### config.mk
export PLATFORM = ihp-sg13g2
export DESIGN_NAME = capture_sequencer
export DESIGN_NICKNAME = d
export VERILOG_FILES = /design/src/rtl/capture_sequencer.sv
export SDC_FILE = /design/constraint.sdc
export NUM_CORES = 1
export LEC_CHECK = 0
export ABC_AREA = 1
export BUFFER_PORTS_ARGS = -buffer_cell sg13g2_buf_4
export CAP_MARGIN = 10
export CORE_MARGIN = 20
export CORE_UTILIZATION = 50
export CTS_CLUSTER_SIZE = 6
export DETAILED_ROUTE_END_ITERATION = 12
export PLACE_DENSITY = 0.73
export SETUP_SLACK_MARGIN = 0.02
export SKIP_LAST_GASP = 1
export SLEW_MARGIN = 10
export SYNTH_ARGS = -nofsm -noshare
export SYNTH_HDL_FRONTEND = slang
export SYNTH_SLANG_ARGS = --single-unit
### constraint.sdc
create_clock -name clock_in -period 4.1 [get_ports clock_in]
set_clock_uncertainty 0.2 [all_clocks]
set_input_delay 0.615 -clock clock_in [delete_from_list [all_inputs] [get_ports clock_in]]
set_output_delay 0.615 -clock clock_in [all_outputs]
set_load 0.05 [all_outputs]
### src/rtl/capture_sequencer.sv
// capture_sequencer: shadowed crop windows committed in vertical blanking, settling-frame skip,
// JPEG start pulse and completion tracking. Optional abort timeout: define CAPTURE_TIMEOUT_EN.
module capture_sequencer #(
  parameter int TIMEOUT_FRAMES = 4
) (
  input  logic        clock_in,
  input  logic        reset_in,
  input  logic        config_valid_in,
  input  logic [43:0] pan_window_in,
  input  logic [43:0] zoom_window_in,
  input  logic [1:0]  skip_frames_in,
  input  logic        start_capture_in,
  input  logic        frame_valid_in,
  input  logic        image_complete_in,
  output logic [43:0] pan_window_out,
  output logic [43:0] zoom_window_out,
  output logic [10:0] x_size_out,
  output logic [10:0] y_size_out,
  output logic        start_capture_out,
  output logic        busy_out,
  output logic        done_out,
  output logic [1:0]  error_out
);

  // state   | meaning
  // IDLE    | waiting for a start_capture_in rising edge
  // SKIP    | discarding settling frames, one per frame-end
  // ARM     | waiting for blanking with no window update pending
  // CAPTURE | encoder running, active windows frozen
  // DONE    | image complete, waiting for start_capture_in to drop
  typedef enum logic [2:0] {
    S_IDLE    = 3'd0,
    S_SKIP    = 3'd1,
    S_ARM     = 3'd2,
    S_CAPTURE = 3'd3,
    S_DONE    = 3'd4
  } state_t;

  localparam logic [43:0] PAN_RST  = {11'd284, 11'd1004, 11'd4, 11'd724};
  localparam logic [43:0] ZOOM_RST = {11'd260, 11'd460, 11'd260, 11'd460};
  localparam logic [10:0] SIZE_RST = 11'd200;

  state_t      state_q, state_d;
  logic [43:0] pan_act_q, pan_act_d;
  logic [43:0] zoom_act_q, zoom_act_d;
  logic [43:0] pan_shd_q, pan_shd_d;
  logic [43:0] zoom_shd_q, zoom_shd_d;
  logic        pending_q, pending_d;
  logic [10:0] x_size_q, x_size_d;
  logic [10:0] y_size_q, y_size_d;
  logic        err_cfg_q, err_cfg_d;
  logic        start_pulse_q, start_pulse_d;
  logic [1:0]  skip_cnt_q, skip_cnt_d;
  logic        fv_q, fv_d;
  logic        start_prev_q, start_prev_d;
  logic        ic_prev_q, ic_prev_d;
  logic        ic_rise_q, ic_rise_d;

`ifdef CAPTURE_TIMEOUT_EN
  localparam int TO_W = $clog2(TIMEOUT_FRAMES + 1);
  logic [TO_W-1:0] to_cnt_q, to_cnt_d;
  logic            err_to_q, err_to_d;
`endif

  logic        start_rise;
  logic        frame_end;
  logic        commit;
  logic [10:0] pan_x_size, pan_y_size;
  logic [10:0] zoom_x_size, zoom_y_size;
  logic        axes_ordered;
  logic        cfg_legal;

  // Configuration legality, evaluated on the incoming windows
  always_comb begin
    pan_x_size   = pan_window_in[32:22]  - pan_window_in[43:33];
    pan_y_size   = pan_window_in[10:0]   - pan_window_in[21:11];
    zoom_x_size  = zoom_window_in[32:22] - zoom_window_in[43:33];
    zoom_y_size  = zoom_window_in[10:0]  - zoom_window_in[21:11];
    axes_ordered = (pan_window_in[43:33]  < pan_window_in[32:22])  &&
                   (pan_window_in[21:11]  < pan_window_in[10:0])   &&
                   (zoom_window_in[43:33] < zoom_window_in[32:22]) &&
                   (zoom_window_in[21:11] < zoom_window_in[10:0]);
    // 12-bit compare so a one-pixel pan window cannot wrap the -2 margin
    cfg_legal    = axes_ordered &&
                   (({1'b0, zoom_x_size} + 12'd2) <= {1'b0, pan_x_size}) &&
                   (({1'b0, zoom_y_size} + 12'd2) <= {1'b0, pan_y_size});
  end

  always_comb begin
    start_rise   = start_capture_in && !start_prev_q;
    frame_end    = fv_q && !frame_valid_in;
    commit       = pending_q && !frame_valid_in && (state_q != S_CAPTURE);
    fv_d         = frame_valid_in;
    start_prev_d = start_capture_in;
    ic_prev_d    = image_complete_in;
    // Only edges seen while capturing count; a level already high on entry is ignored
    ic_rise_d    = image_complete_in && !ic_prev_q && (state_q == S_CAPTURE);
  end

  // Shadow load, commit with write-through, and size registers
  always_comb begin
    pan_shd_d  = pan_shd_q;
    zoom_shd_d = zoom_shd_q;
    pan_act_d  = pan_act_q;
    zoom_act_d = zoom_act_q;
    pending_d  = pending_q;
    err_cfg_d  = err_cfg_q;

    if (config_valid_in) begin
      if (cfg_legal) begin
        pan_shd_d  = pan_window_in;
        zoom_shd_d = zoom_window_in;
        pending_d  = 1'b1;
        err_cfg_d  = 1'b0;
      end else begin
        err_cfg_d  = 1'b1;
      end
    end

    if (commit) begin
      if (config_valid_in && cfg_legal) begin
        pan_act_d  = pan_window_in;
        zoom_act_d = zoom_window_in;
      end else begin
        pan_act_d  = pan_shd_q;
        zoom_act_d = zoom_shd_q;
      end
      pending_d = 1'b0;
    end

    x_size_d = zoom_act_q[32:22] - zoom_act_q[43:33];
    y_size_d = zoom_act_q[10:0]  - zoom_act_q[21:11];
  end

  always_comb begin
    state_d       = state_q;
    skip_cnt_d    = skip_cnt_q;
    start_pulse_d = 1'b0;
`ifdef CAPTURE_TIMEOUT_EN
    to_cnt_d      = to_cnt_q;
    err_to_d      = err_to_q;
`endif

    case (state_q)
      S_IDLE: begin
        if (start_rise) begin
          skip_cnt_d = skip_frames_in;
`ifdef CAPTURE_TIMEOUT_EN
          err_to_d   = 1'b0;
`endif
          state_d    = (skip_frames_in != 2'd0) ? S_SKIP : S_ARM;
        end
      end
      S_SKIP: begin
        if (frame_end) begin
          skip_cnt_d = skip_cnt_q - 2'd1;
          if (skip_cnt_q == 2'd1) state_d = S_ARM;
        end
      end
      S_ARM: begin
        if (!pending_q && !frame_valid_in) begin
          start_pulse_d = 1'b1;
          state_d       = S_CAPTURE;
`ifdef CAPTURE_TIMEOUT_EN
          to_cnt_d      = TO_W'(TIMEOUT_FRAMES);
`endif
        end
      end
      S_CAPTURE: begin
        if (ic_rise_q) begin
          state_d = S_DONE;
        end
`ifdef CAPTURE_TIMEOUT_EN
        else if (frame_end) begin
          if (to_cnt_q == TO_W'(1)) begin
            err_to_d = 1'b1;
            state_d  = S_IDLE;
          end else begin
            to_cnt_d = to_cnt_q - TO_W'(1);
          end
        end
`endif
      end
      S_DONE: begin
        if (!start_capture_in) state_d = S_IDLE;
      end
      default: state_d = S_IDLE;
    endcase
  end

  always_ff @(posedge clock_in) begin
    if (reset_in) begin
      state_q       <= S_IDLE;
      pan_act_q     <= PAN_RST;
      zoom_act_q    <= ZOOM_RST;
      pan_shd_q     <= PAN_RST;
      zoom_shd_q    <= ZOOM_RST;
      pending_q     <= 1'b0;
      x_size_q      <= SIZE_RST;
      y_size_q      <= SIZE_RST;
      err_cfg_q     <= 1'b0;
      start_pulse_q <= 1'b0;
      skip_cnt_q    <= 2'd0;
      fv_q          <= 1'b0;
      start_prev_q  <= 1'b0;
      ic_prev_q     <= 1'b0;
      ic_rise_q     <= 1'b0;
    end else begin
      state_q       <= state_d;
      pan_act_q     <= pan_act_d;
      zoom_act_q    <= zoom_act_d;
      pan_shd_q     <= pan_shd_d;
      zoom_shd_q    <= zoom_shd_d;
      pending_q     <= pending_d;
      x_size_q      <= x_size_d;
      y_size_q      <= y_size_d;
      err_cfg_q     <= err_cfg_d;
      start_pulse_q <= start_pulse_d;
      skip_cnt_q    <= skip_cnt_d;
      fv_q          <= fv_d;
      start_prev_q  <= start_prev_d;
      ic_prev_q     <= ic_prev_d;
      ic_rise_q     <= ic_rise_d;
    end
  end

`ifdef CAPTURE_TIMEOUT_EN
  always_ff @(posedge clock_in) begin
    if (reset_in) begin
      to_cnt_q <= '0;
      err_to_q <= 1'b0;
    end else begin
      to_cnt_q <= to_cnt_d;
      err_to_q <= err_to_d;
    end
  end

  assign error_out = {err_to_q, err_cfg_q};
`else
  assign error_out = {1'b0, err_cfg_q};
`endif

  assign pan_window_out    = pan_act_q;
  assign zoom_window_out   = zoom_act_q;
  assign x_size_out        = x_size_q;
  assign y_size_out        = y_size_q;
  assign start_capture_out = start_pulse_q;
  assign busy_out          = (state_q == S_SKIP) || (state_q == S_ARM) || (state_q == S_CAPTURE);
  assign done_out          = (state_q == S_DONE);

endmodule
==> flow_summary.json, run 1 <==
{
  "syn_area_per_cell_um2": 13.60,
  "initial_utilization": 0.5143,
  "finalWorstPathRequiredPeriod_ns": 3.224,
  "synth_sequential_area_ratio": 0.4693,
  "core_region_area_mm2": 0.04262,
  "clock.fmax_mhz": 310.2,
  "run_status": "finished clean",
  "ctsHtreeMaxLevel": 3,
  "tap-cell-count": 0,
  "power.density_cell_area_mw_per_mm2": 200.6,
  "holdBufCountCts": 0,
  "setup.worst_path.start_class": "input pin",
  "hold_violations": 0,
  "worstSetupStartpoint": "zoom_window_in[1]",
  "worst-setup-path-type": "in -> reg",
  "crit_buf_inv": 7,
  "globalRoute.totalOverflow": 0,
  "cts_sinks": 210,
  "gr-usage-all-layers": 0.1032,
  "cts_tree": "built",
  "endpoint_type_of_the_worst_setup_path": "flip-flop",
  "setup_total_negative_slack_ns": 0,
  "post_route_cell_area_mm2": 0.02840,
  "netSwitchingFraction": 0.2018,
  "worst_setup_slack_after_layout_ns": 0.8762,
  "place_hpwl_um": 39990,
  "yosys.cell_count.top_type": "sg13g2_nand2_1",
  "ys_top_cells_by_count": "sg13g2_nand2_1, sg13g2_inv_1, sg13g2_nand3_1",
  "syn-cell-area_mm2": 0.02192,
  "worst_skew_pair.late_latency_ns": 0.31,
  "setup.reg_to_reg.worst_slack_ns": 1.72,
  "synth_cells": 1612,
  "grt_antenna_before_repair": 0,
  "timing.max_slew.rel_slack": 0.8299,
  "most_common_cell_on_crit_path": "sg13g2_nand2_1",
  "routed_length_on_metal2_um": 25570,
  "drt_first_iter_violations": 514,
  "portBuffers": 209,
  "drive_gt1_frac": 0.1493,
  "ys_dominant_reg_cell": "sg13g2_dfrbpq_1",
  "worst_hold_check_path_type": "reg -> reg",
  "slowest_stage": "sg13g2_buf_1",
  "crit-reg2reg-launch": "zoom_window_out[23]",
  "wl_metal4_um": 1541,
  "dpl-instance-area_mm2": 0.02638,
  "period_share": 0.7863,
  "clock_tree.root_cell": "sg13g2_buf_8",
  "max_cap_viol_count": 0,
  "synth.yosys.warnings": 1,
  "finalWeightedCongestion": 0.5445,
  "numCtsBuffers": 44,
  "crit_required_ns": 4.08,
  "die-height_um": 249.4,
  "crit_fanout": 8,
  "timing.final.max_slew_violations": 0,
  "grt_max_degree": 9,
  "combPwrFrac": 0.117,
  "horizontal_extent_of_the_die_um": 249.4,
  "first_global_vias": 11070,
  "crit_arrival_ns": 3.21,
  "largest_stage_delay_on_the_critical_path_ns": 0.21,
  "total_switching_power_mw": 1.150,
  "timing.hold.worst.start": "ic_prev_q",
  "route.detailed.drc": 0,
  "ys_seq_elements": 210,
  "pre_cts_slack_ns": 0.6140,
  "floorplan.die_area_mm2": 0.06219,
  "yosysTopAreaCell": "sg13g2_dfrbpq_1",
  "routed_via_density": 5.232,
  "setup_viol": 0,
  "cp_top_family": "simple AND/OR/NAND/NOR gates",
  "wl_metal3_um": 21740,
  "final_nets": 2196,
  "fanout_violations": 0,
  "fin_hold_ws_ns": 0.04117,
  "p_leak_nw": 1071,
  "router_iterations_before_antenna_repair": 4,
  "route.detailed.wl_per_inst_um": 23.23,
  "power.sequential.fraction": 0.484,
  "postRouteAntennaNets": 0,
  "post_synth_main_area_contributors": "sg13g2_dfrbpq_1, sg13g2_nand2_1, sg13g2_nand3_1",
  "power.internal_mw": 4.546,
  "synth_cell_type_count": 35,
  "ctsResizeCount": 0,
  "routed_wirelength_um": 48850,
  "antenna_cells_inserted": 0,
  "worst-slew-pin-transition_ns": 0.4265,
  "synth_top_area_share": 0.4693,
  "clockBufferDepth": 3,
  "grt_pass1_wl_um": 74920,
  "grt_setup_unrepaired": "false",
  "flow.area_growth_from_synthesis_pct": 29.56,
  "worst_setup_hold_path_clk_slew_ns": 0.02,
  "detailroute.via_count": 11000,
  "design.portCount": 211,
  "core.rowCount": 54,
  "post-cts-setup-buffer-count": 0,
  "vdd_drop_max_v": 0.007079,
  "clock_power_share": 0.399
}
flip-flops by register name (all words and copies together) (netlist names), 2 cells and up:
register,cells
skip_cnt_q,2
zoom_window_out,44
y_size_out,11
x_size_out,11
pan_shd_q,44
zoom_shd_q,44
state_q,3
pan_window_out,44
final timing paths:
kind	end	cells after the start
min	ic_rise_q	1
max	zoom_window_out[8]	25
max reg2reg	x_size_out[10]	18
min reg2reg	ic_rise_q	1
logic make-up (layout without fill, tap and decap cells):
kind of cell,Yosys count,in the layout,synth area share
buffers and inverters,322,604,0.09866
AOI/OAI and AO/OA,168,168,0.07183
DFF,210,210,0.4693
and+or+nand+nor,844,844,0.3158
other,2,211,0.0006622
xor gates and xnor gates,66,66,0.04370
worst reg2reg max path, stage by stage (launching register included):
cell and delay [ns]:
sg13g2_dfrbpq_1 0.22, sg13g2_xnor2_1 0.12, sg13g2_nand2_1 0.08, sg13g2_o21ai_1 0.09, sg13g2_nand2_1 0.11, sg13g2_o21ai_1 0.08
sg13g2_nand2_1 0.09, sg13g2_o21ai_1 0.08, sg13g2_nand2_1 0.09, sg13g2_nand2_1 0.06, sg13g2_inv_1 0.05, sg13g2_a21oi_1 0.19
sg13g2_o21ai_1 0.15, sg13g2_nand2_1 0.07, sg13g2_nand2_1 0.07, sg13g2_a21oi_1 0.16, sg13g2_a21oi_1 0.17, sg13g2_o21ai_1 0.12
sg13g2_a21oi_1 0.05
power groups by stage:
| stage | Sequential, mW | Combinational (mW) | Clock, mW |
|---|---|---|---|
| floorplan | 2.79 | 0.451 | 0 |
| global placement | 2.78 | 0.639 | 0 |
| detailed placement | 2.78 | 0.651 | 0 |
| CTS | 2.76 | 0.658 | 2.28 |
| global route | 2.76 | 0.742 | 2.37 |
| finish | 2.76 | 0.665 | 2.27 |
routing by layer:
layer / track usage / share of wire
Metal5: 0 / 0.000020
Metal3: 0.1650 / 0.45
Metal4: 0.001904 / 0.032
Metal2: 0.2557 / 0.52
cells in the final DEF (no fill, tap or decap), types with 9 or more instances in the layout:
master / instances
sg13g2_a21oi_1: 114
sg13g2_a22oi_1: 10
sg13g2_buf_1: 86
sg13g2_buf_16: 40
sg13g2_buf_4: 209
sg13g2_buf_8: 9
sg13g2_dfrbpq_1: 210
sg13g2_inv_1: 251
sg13g2_nand2_1: 339
sg13g2_nand2_2: 23
sg13g2_nand2b_1: 48
sg13g2_nand3_1: 211
sg13g2_nor2_1: 138
sg13g2_nor2_2: 15
sg13g2_nor2b_1: 32
sg13g2_nor3_1: 14
sg13g2_o21ai_1: 37
sg13g2_tiehi: 210
sg13g2_xnor2_1: 53
sg13g2_xor2_1: 13
per-stage QoR:
stage | utilization | std cells | power (mW)
floorplan | - | 1821 | 3.240
global placement | 0.6189 | 2054 | 3.415
detailed placement | 0.6189 | 2054 | 3.430
CTS | 0.6664 | 2103 | 5.698
global route | 0.6664 | 2103 | 5.870
finish | 0.6664 | 2103 | 5.697
cell type report:
type	count	area, um^2
inverters	258	1424
tie cells	211	1531
flip-flops and latches	210	10290
multi-input cells	1078	9457
repair buffers	297	3676
clock buffers	49	2027
fillers	2207	14220
Power figures use the tool's default switching activity.
==> inputs of run 2 (changes only) <==
- clock period: 4.1 -> 3 ns (I/O delays scaled with it)
==> run 2 against run 1 <==
Register-to-register slack worse by 1.2 ns. Clock-buffer cell count stayed put. Final area is 1.2% higher. Sequential power is 37% higher. Via count is 1.4% higher. Flip-flop and latch count stayed put. First-iteration DRC count is 0.19% higher. Hold slack worse by 0.0029 ns. Combinational power is 43% higher. Sequential share of layout area is 0.44 points lower. Critical path type unchanged.
==> flow_summary.json, run 2 (synthesized netlist as in run 1, its figures left out) <==
{
  "r2r_cells": 18,
  "route.detailed.wl_per_inst_um": 23.34,
  "cts_sinks": 210,
  "setup_total_negative_slack_ns": 0,
  "combPwrFrac": 0.122,
  "worst_setup_slack_after_layout_ns": 0.2570,
  "setup.reg_to_reg.worst_slack_ns": 0.52,
  "finalWorstPathRequiredPeriod_ns": 2.743,
  "endpoint_type_of_the_worst_setup_path": "flip-flop",
  "crit_required_ns": 2.97,
  "horizontal_extent_of_the_die_um": 249.4,
  "critical_path.endpoint": "zoom_window_out[43]",
  "most-common-layout-cells": "sg13g2_nand2_1, sg13g2_inv_1, sg13g2_buf_4",
  "crit_fanout": 8,
  "globalRoute.totalOverflow": 0,
  "die-height_um": 249.4,
  "clock.fmax_mhz": 364.6,
  "pre_cts_slack_ns": -0.04611,
  "first_global_vias": 11280,
  "timing.max_slew.rel_slack": 0.8763,
  "routed_wirelength_um": 49660,
  "clock_tree.root_cell": "sg13g2_buf_8",
  "cts_tree": "built",
  "largest_stage_delay_on_the_critical_path_ns": 0.15,
  "detailroute.via_count": 11160,
  "cp_top_family": "simple AND/OR/NAND/NOR gates",
  "period_share": 0.9143,
  "ctsHtreeMaxLevel": 3,
  "clock_power_share": 0.396,
  "routed_via_density": 5.244,
  "fin_util": 0.6745,
  "router_iterations_before_antenna_repair": 5,
  "setup_viol": 0,
  "final_nets": 2221,
  "max_cap_viol_count": 0,
  "initial_utilization": 0.5143,
  "worstSetupStartpoint": "zoom_window_in[22]",
  "fin_total_pwr_mw": 7.816,
  "power.density_cell_area_mw_per_mm2": 271.9,
  "p_leak_nw": 1044,
  "drive_gt1_frac": 0.1588,
  "slowest_stage": "sg13g2_nand2b_2",
  "drt_first_iter_violations": 515,
  "total_switching_power_mw": 1.577,
  "power.sequential.fraction": 0.482,
  "cp_num_cells": 25,
  "worst-slew-pin-transition_ns": 0.3101,
  "mostFrequentLayoutCell": "sg13g2_nand2_1",
  "gr-usage-all-layers": 0.1051,
  "floorplan.die_area_mm2": 0.06219,
  "crit_buf_inv": 5,
  "antenna_cells_inserted": 0,
  "vdd_drop_max_v": 0.005275,
  "grt_max_degree": 9,
  "netSwitchingFraction": 0.2017,
  "grt_setup_unrepaired": "false",
  "route.detailed.drc": 0,
  "grt_pass1_wl_um": 76060,
  "finalWeightedCongestion": 0.5326,
  "fin_hold_ws_ns": 0.03823,
  "tap-cell-count": 0,
  "worst_skew_pair.late_latency_ns": 0.31,
  "numCtsBuffers": 44,
  "flow.area_growth_from_synthesis_pct": 31.15,
  "design.portCount": 211,
  "timing.final.max_slew_violations": 0,
  "fanout_violations": 0,
  "worst_setup_hold_path_clk_slew_ns": 0.02,
  "worst_hold_check_path_type": "reg -> reg",
  "power.internal_mw": 6.239,
  "worst-setup-path-type": "in -> reg",
  "run_status": "finished clean",
  "crit-reg2reg-launch": "zoom_window_out[34]",
  "portBuffers": 209,
  "setup.worst_path.start_class": "input pin",
  "grt_antenna_before_repair": 0,
  "place_hpwl_um": 40840,
  "crit_arrival_ns": 2.71,
  "core_region_area_mm2": 0.04262,
  "holdBufCountCts": 0,
  "clockBufferDepth": 3,
  "crit-reg2reg-capture": "x_size_out[10]",
  "core.rowCount": 54,
  "postRouteAntennaNets": 0,
  "hold_violations": 0
}
run 2: cell types whose count changed in the layout (fill, tap and decap cells not counted):
| cell | previous run | this run |
|---|---|---|
| sg13g2_a21oi_2 | 4 | 5 |
| sg13g2_buf_1 | 86 | 88 |
| sg13g2_buf_8 | 9 | 16 |
| sg13g2_buf_4 | 209 | 212 |
| sg13g2_a21oi_1 | 114 | 113 |
| sg13g2_buf_2 | 2 | 15 |
run 2: stage by stage:
stage	cell area, um^2	instances
2_1_floorplan	23440	1821
3_3_place_gp	26710	2078
3_5_place_dp	26710	2078
4_1_cts	28730	2127
5_1_grt	28750	2128
6_report	28750	2128
run 2: cell type report:
class                   count  area, um^2
flip-flops and latches    210       10290
tie cells                 211        1531
fillers                  2226       13870
clock buffers              49        2027
multi-input cells        1078        9462
repair buffers            322        4017
inverters                 258        1424
run 2: timing repair:
item	4_1_cts	5_1_grt
gates resized for setup	0	2
setup buffers	0	1
endpoints found under the setup margin	0	1
run 2: power groups by stage:
stage,sequential [mW],clock (mW),combinational [mW]
final,3.77,3.10,0.950
after global routing,3.77,3.23,1.05
after CTS,3.77,3.11,0.938
after detailed placement,3.80,0,0.931
after global placement,3.79,0,0.913
after floorplan,3.81,0,0.617
run 2: worst min path at each step:
stage / start / endpoint / slack, ns / depth (start not counted)
floorplan: ic_prev_q / ic_rise_q / 0.03 / 1
global placement: ic_prev_q / ic_rise_q / 0.03 / 1
detailed placement: ic_prev_q / ic_rise_q / 0.03 / 1
CTS: ic_prev_q / ic_rise_q / 0.04 / 1
global route: ic_prev_q / ic_rise_q / 0.05 / 1
finish: ic_prev_q / ic_rise_q / 0.04 / 1
run 2: routing by layer:
metal,vias to the layer above,wire length [um],GRT usage
Metal1,6024,-,-
Metal2,4917,26510,0.2619
Metal3,218,21930,0.1681
Metal4,0,1217,0.0005641
Metal5,-,0,0
==> inputs of run 3 (changes only) <==
- PLACE_DENSITY: 0.73 -> not set
- PLACE_DENSITY_LB_ADDON: not set -> 0.15
==> run 3 against run 2 <==
Die area stayed put. Sequential power hardly changed. Clock power hardly changed. Combinational power is 0.9% lower. Critical path type unchanged.
==> flow_summary.json, run 3 (synthesized netlist as in run 1, its figures left out) <==
{
  "timing.hold.worst.start": "ic_prev_q",
  "largest_stage_delay_on_the_critical_path_ns": 0.16,
  "crit_fanout": 7,
  "crit-reg2reg-launch": "zoom_window_out[34]",
  "cts_tree": "built",
  "portBuffers": 209,
  "floorplan.die_area_mm2": 0.06219,
  "power.sequential.fraction": 0.483,
  "most-common-layout-cells": "sg13g2_nand2_1, sg13g2_inv_1, sg13g2_buf_4",
  "die-height_um": 249.4,
  "min_delay_path_depth": 1,
  "hold_violations": 0,
  "fanout_violations": 0,
  "horizontal_extent_of_the_die_um": 249.4,
  "route.detailed.wl_per_inst_um": 22.96,
  "cp_top_family": "simple AND/OR/NAND/NOR gates",
  "period_share": 0.8976,
  "clock_tree.root_cell": "sg13g2_buf_8",
  "ctsHtreeMaxLevel": 3,
  "core_region_area_mm2": 0.04262,
  "routed_via_density": 5.197,
  "p_leak_nw": 1058,
  "dpl-instance-area_mm2": 0.02665,
  "worst_setup_hold_path_clk_slew_ns": 0.02,
  "post-cts-setup-buffer-count": 0,
  "finalWorstPathRequiredPeriod_ns": 2.693,
  "place_hpwl_um": 40410,
  "clock_power_share": 0.396,
  "detailroute.via_count": 11020,
  "setup_viol": 0,
  "fin_hold_ws_ns": 0.04449,
  "crit_buf_inv": 7,
  "ctsResizeCount": 0,
  "tap-cell-count": 0,
  "crit_required_ns": 2.97,
  "post_route_cell_area_mm2": 0.02868,
  "drive_gt1_frac": 0.1590,
  "router_iterations_before_antenna_repair": 5,
  "netSwitchingFraction": 0.1992,
  "grt_setup_unrepaired": "false",
  "vdd_drop_max_v": 0.01355,
  "slowest_stage": "sg13g2_o21ai_1",
  "globalRoute.totalOverflow": 0,
  "endpoint_type_of_the_worst_setup_path": "flip-flop",
  "wl_metal4_um": 1191,
  "total_switching_power_mw": 1.554,
  "combPwrFrac": 0.121,
  "route.detailed.drc": 0,
  "worstSetupStartpoint": "pan_window_in[25]",
  "r2r_cells": 18,
  "drt_first_iter_violations": 440,
  "cts_sinks": 210,
  "power.internal_mw": 6.245,
  "clock.fmax_mhz": 371.3,
  "crit_arrival_ns": 2.66,
  "grt_pass1_wl_um": 74450,
  "fin_total_pwr_mw": 7.800,
  "holdBufCountCts": 0,
  "timing.max_slew.rel_slack": 0.8886,
  "routed.top_layer": "Metal4",
  "setup.worst_path.start_class": "input pin",
  "max_cap_viol_count": 0,
  "flow.area_growth_from_synthesis_pct": 30.84,
  "grt_antenna_before_repair": 0,
  "antenna_cells_inserted": 0,
  "mostFrequentLayoutCell": "sg13g2_nand2_1",
  "setup.reg_to_reg.worst_slack_ns": 0.65,
  "first_global_vias": 11140,
  "postRouteAntennaNets": 0,
  "most_common_cell_on_crit_path": "sg13g2_nand2_1",
  "setup_total_negative_slack_ns": 0,
  "clockBufferDepth": 3,
  "power.density_cell_area_mw_per_mm2": 271.9,
  "initial_utilization": 0.5143,
  "numCtsBuffers": 44,
  "routed_length_on_metal2_um": 26100,
  "final_nets": 2213,
  "design.portCount": 211,
  "core.rowCount": 54,
  "cp_num_cells": 28,
  "routed_wirelength_um": 48680,
  "finalWeightedCongestion": 0.5261,
  "run_status": "finished clean",
  "grt_max_degree": 9,
  "timing.final.max_slew_violations": 0,
  "wl_metal3_um": 21390,
  "filler_cell_count": 2180,
  "worst-slew-pin-transition_ns": 0.2794,
  "gr-usage-all-layers": 0.1031,
  "worst_hold_check_path_type": "reg -> reg",
  "worst-setup-path-type": "in -> reg",
  "worst_skew_pair.late_latency_ns": 0.30
}
## run 3: worst paths after layout
path	endpoint
hold / removal	ic_rise_q
setup / recovery	zoom_window_out[31]
setup reg to reg	x_size_out[10]
hold reg to reg	ic_rise_q
## run 3: cell type report
type                            count  area [um^2]  area share
Multi-Input combinational cell   1078         9457      0.3297
Clock buffer                       49         2027     0.07066
Sequential cell                   210        10290      0.3587
Timing Repair Buffer              314         3955      0.1379
Inverter                          258         1424     0.04966
Tie cell                          211         1531     0.05339
## run 3: through the flow
| step | utilization | setup WS, ns | instances |
|---|---|---|---|
| floorplan | - | 0.3954 | 1821 |
| global placement | 0.6254 | 0.1296 | 2071 |
| detailed placement | 0.6254 | 0.01874 | 2071 |
| CTS | 0.6729 | 0.3326 | 2120 |
| global route | 0.6730 | 0.03175 | 2120 |
| finish | 0.6730 | 0.3071 | 2120 |
## run 3: layer usage
layer | vias up | global-route usage
Metal5 | - | 0
Metal4 | 0 | 0.0009871
Metal3 | 183 | 0.1641
Metal2 | 4830 | 0.2571
Metal1 | 6005 | -
## run 3: power groups by stage
stage / Clock (mW) / Combinational (mW) / Sequential, mW
CTS: 3.11 / 0.934 / 3.77
global placement: 0 / 0.908 / 3.79
floorplan: 0 / 0.617 / 3.81
global route: 3.22 / 1.05 / 3.77
finish: 3.09 / 0.941 / 3.77
detailed placement: 0 / 0.927 / 3.80
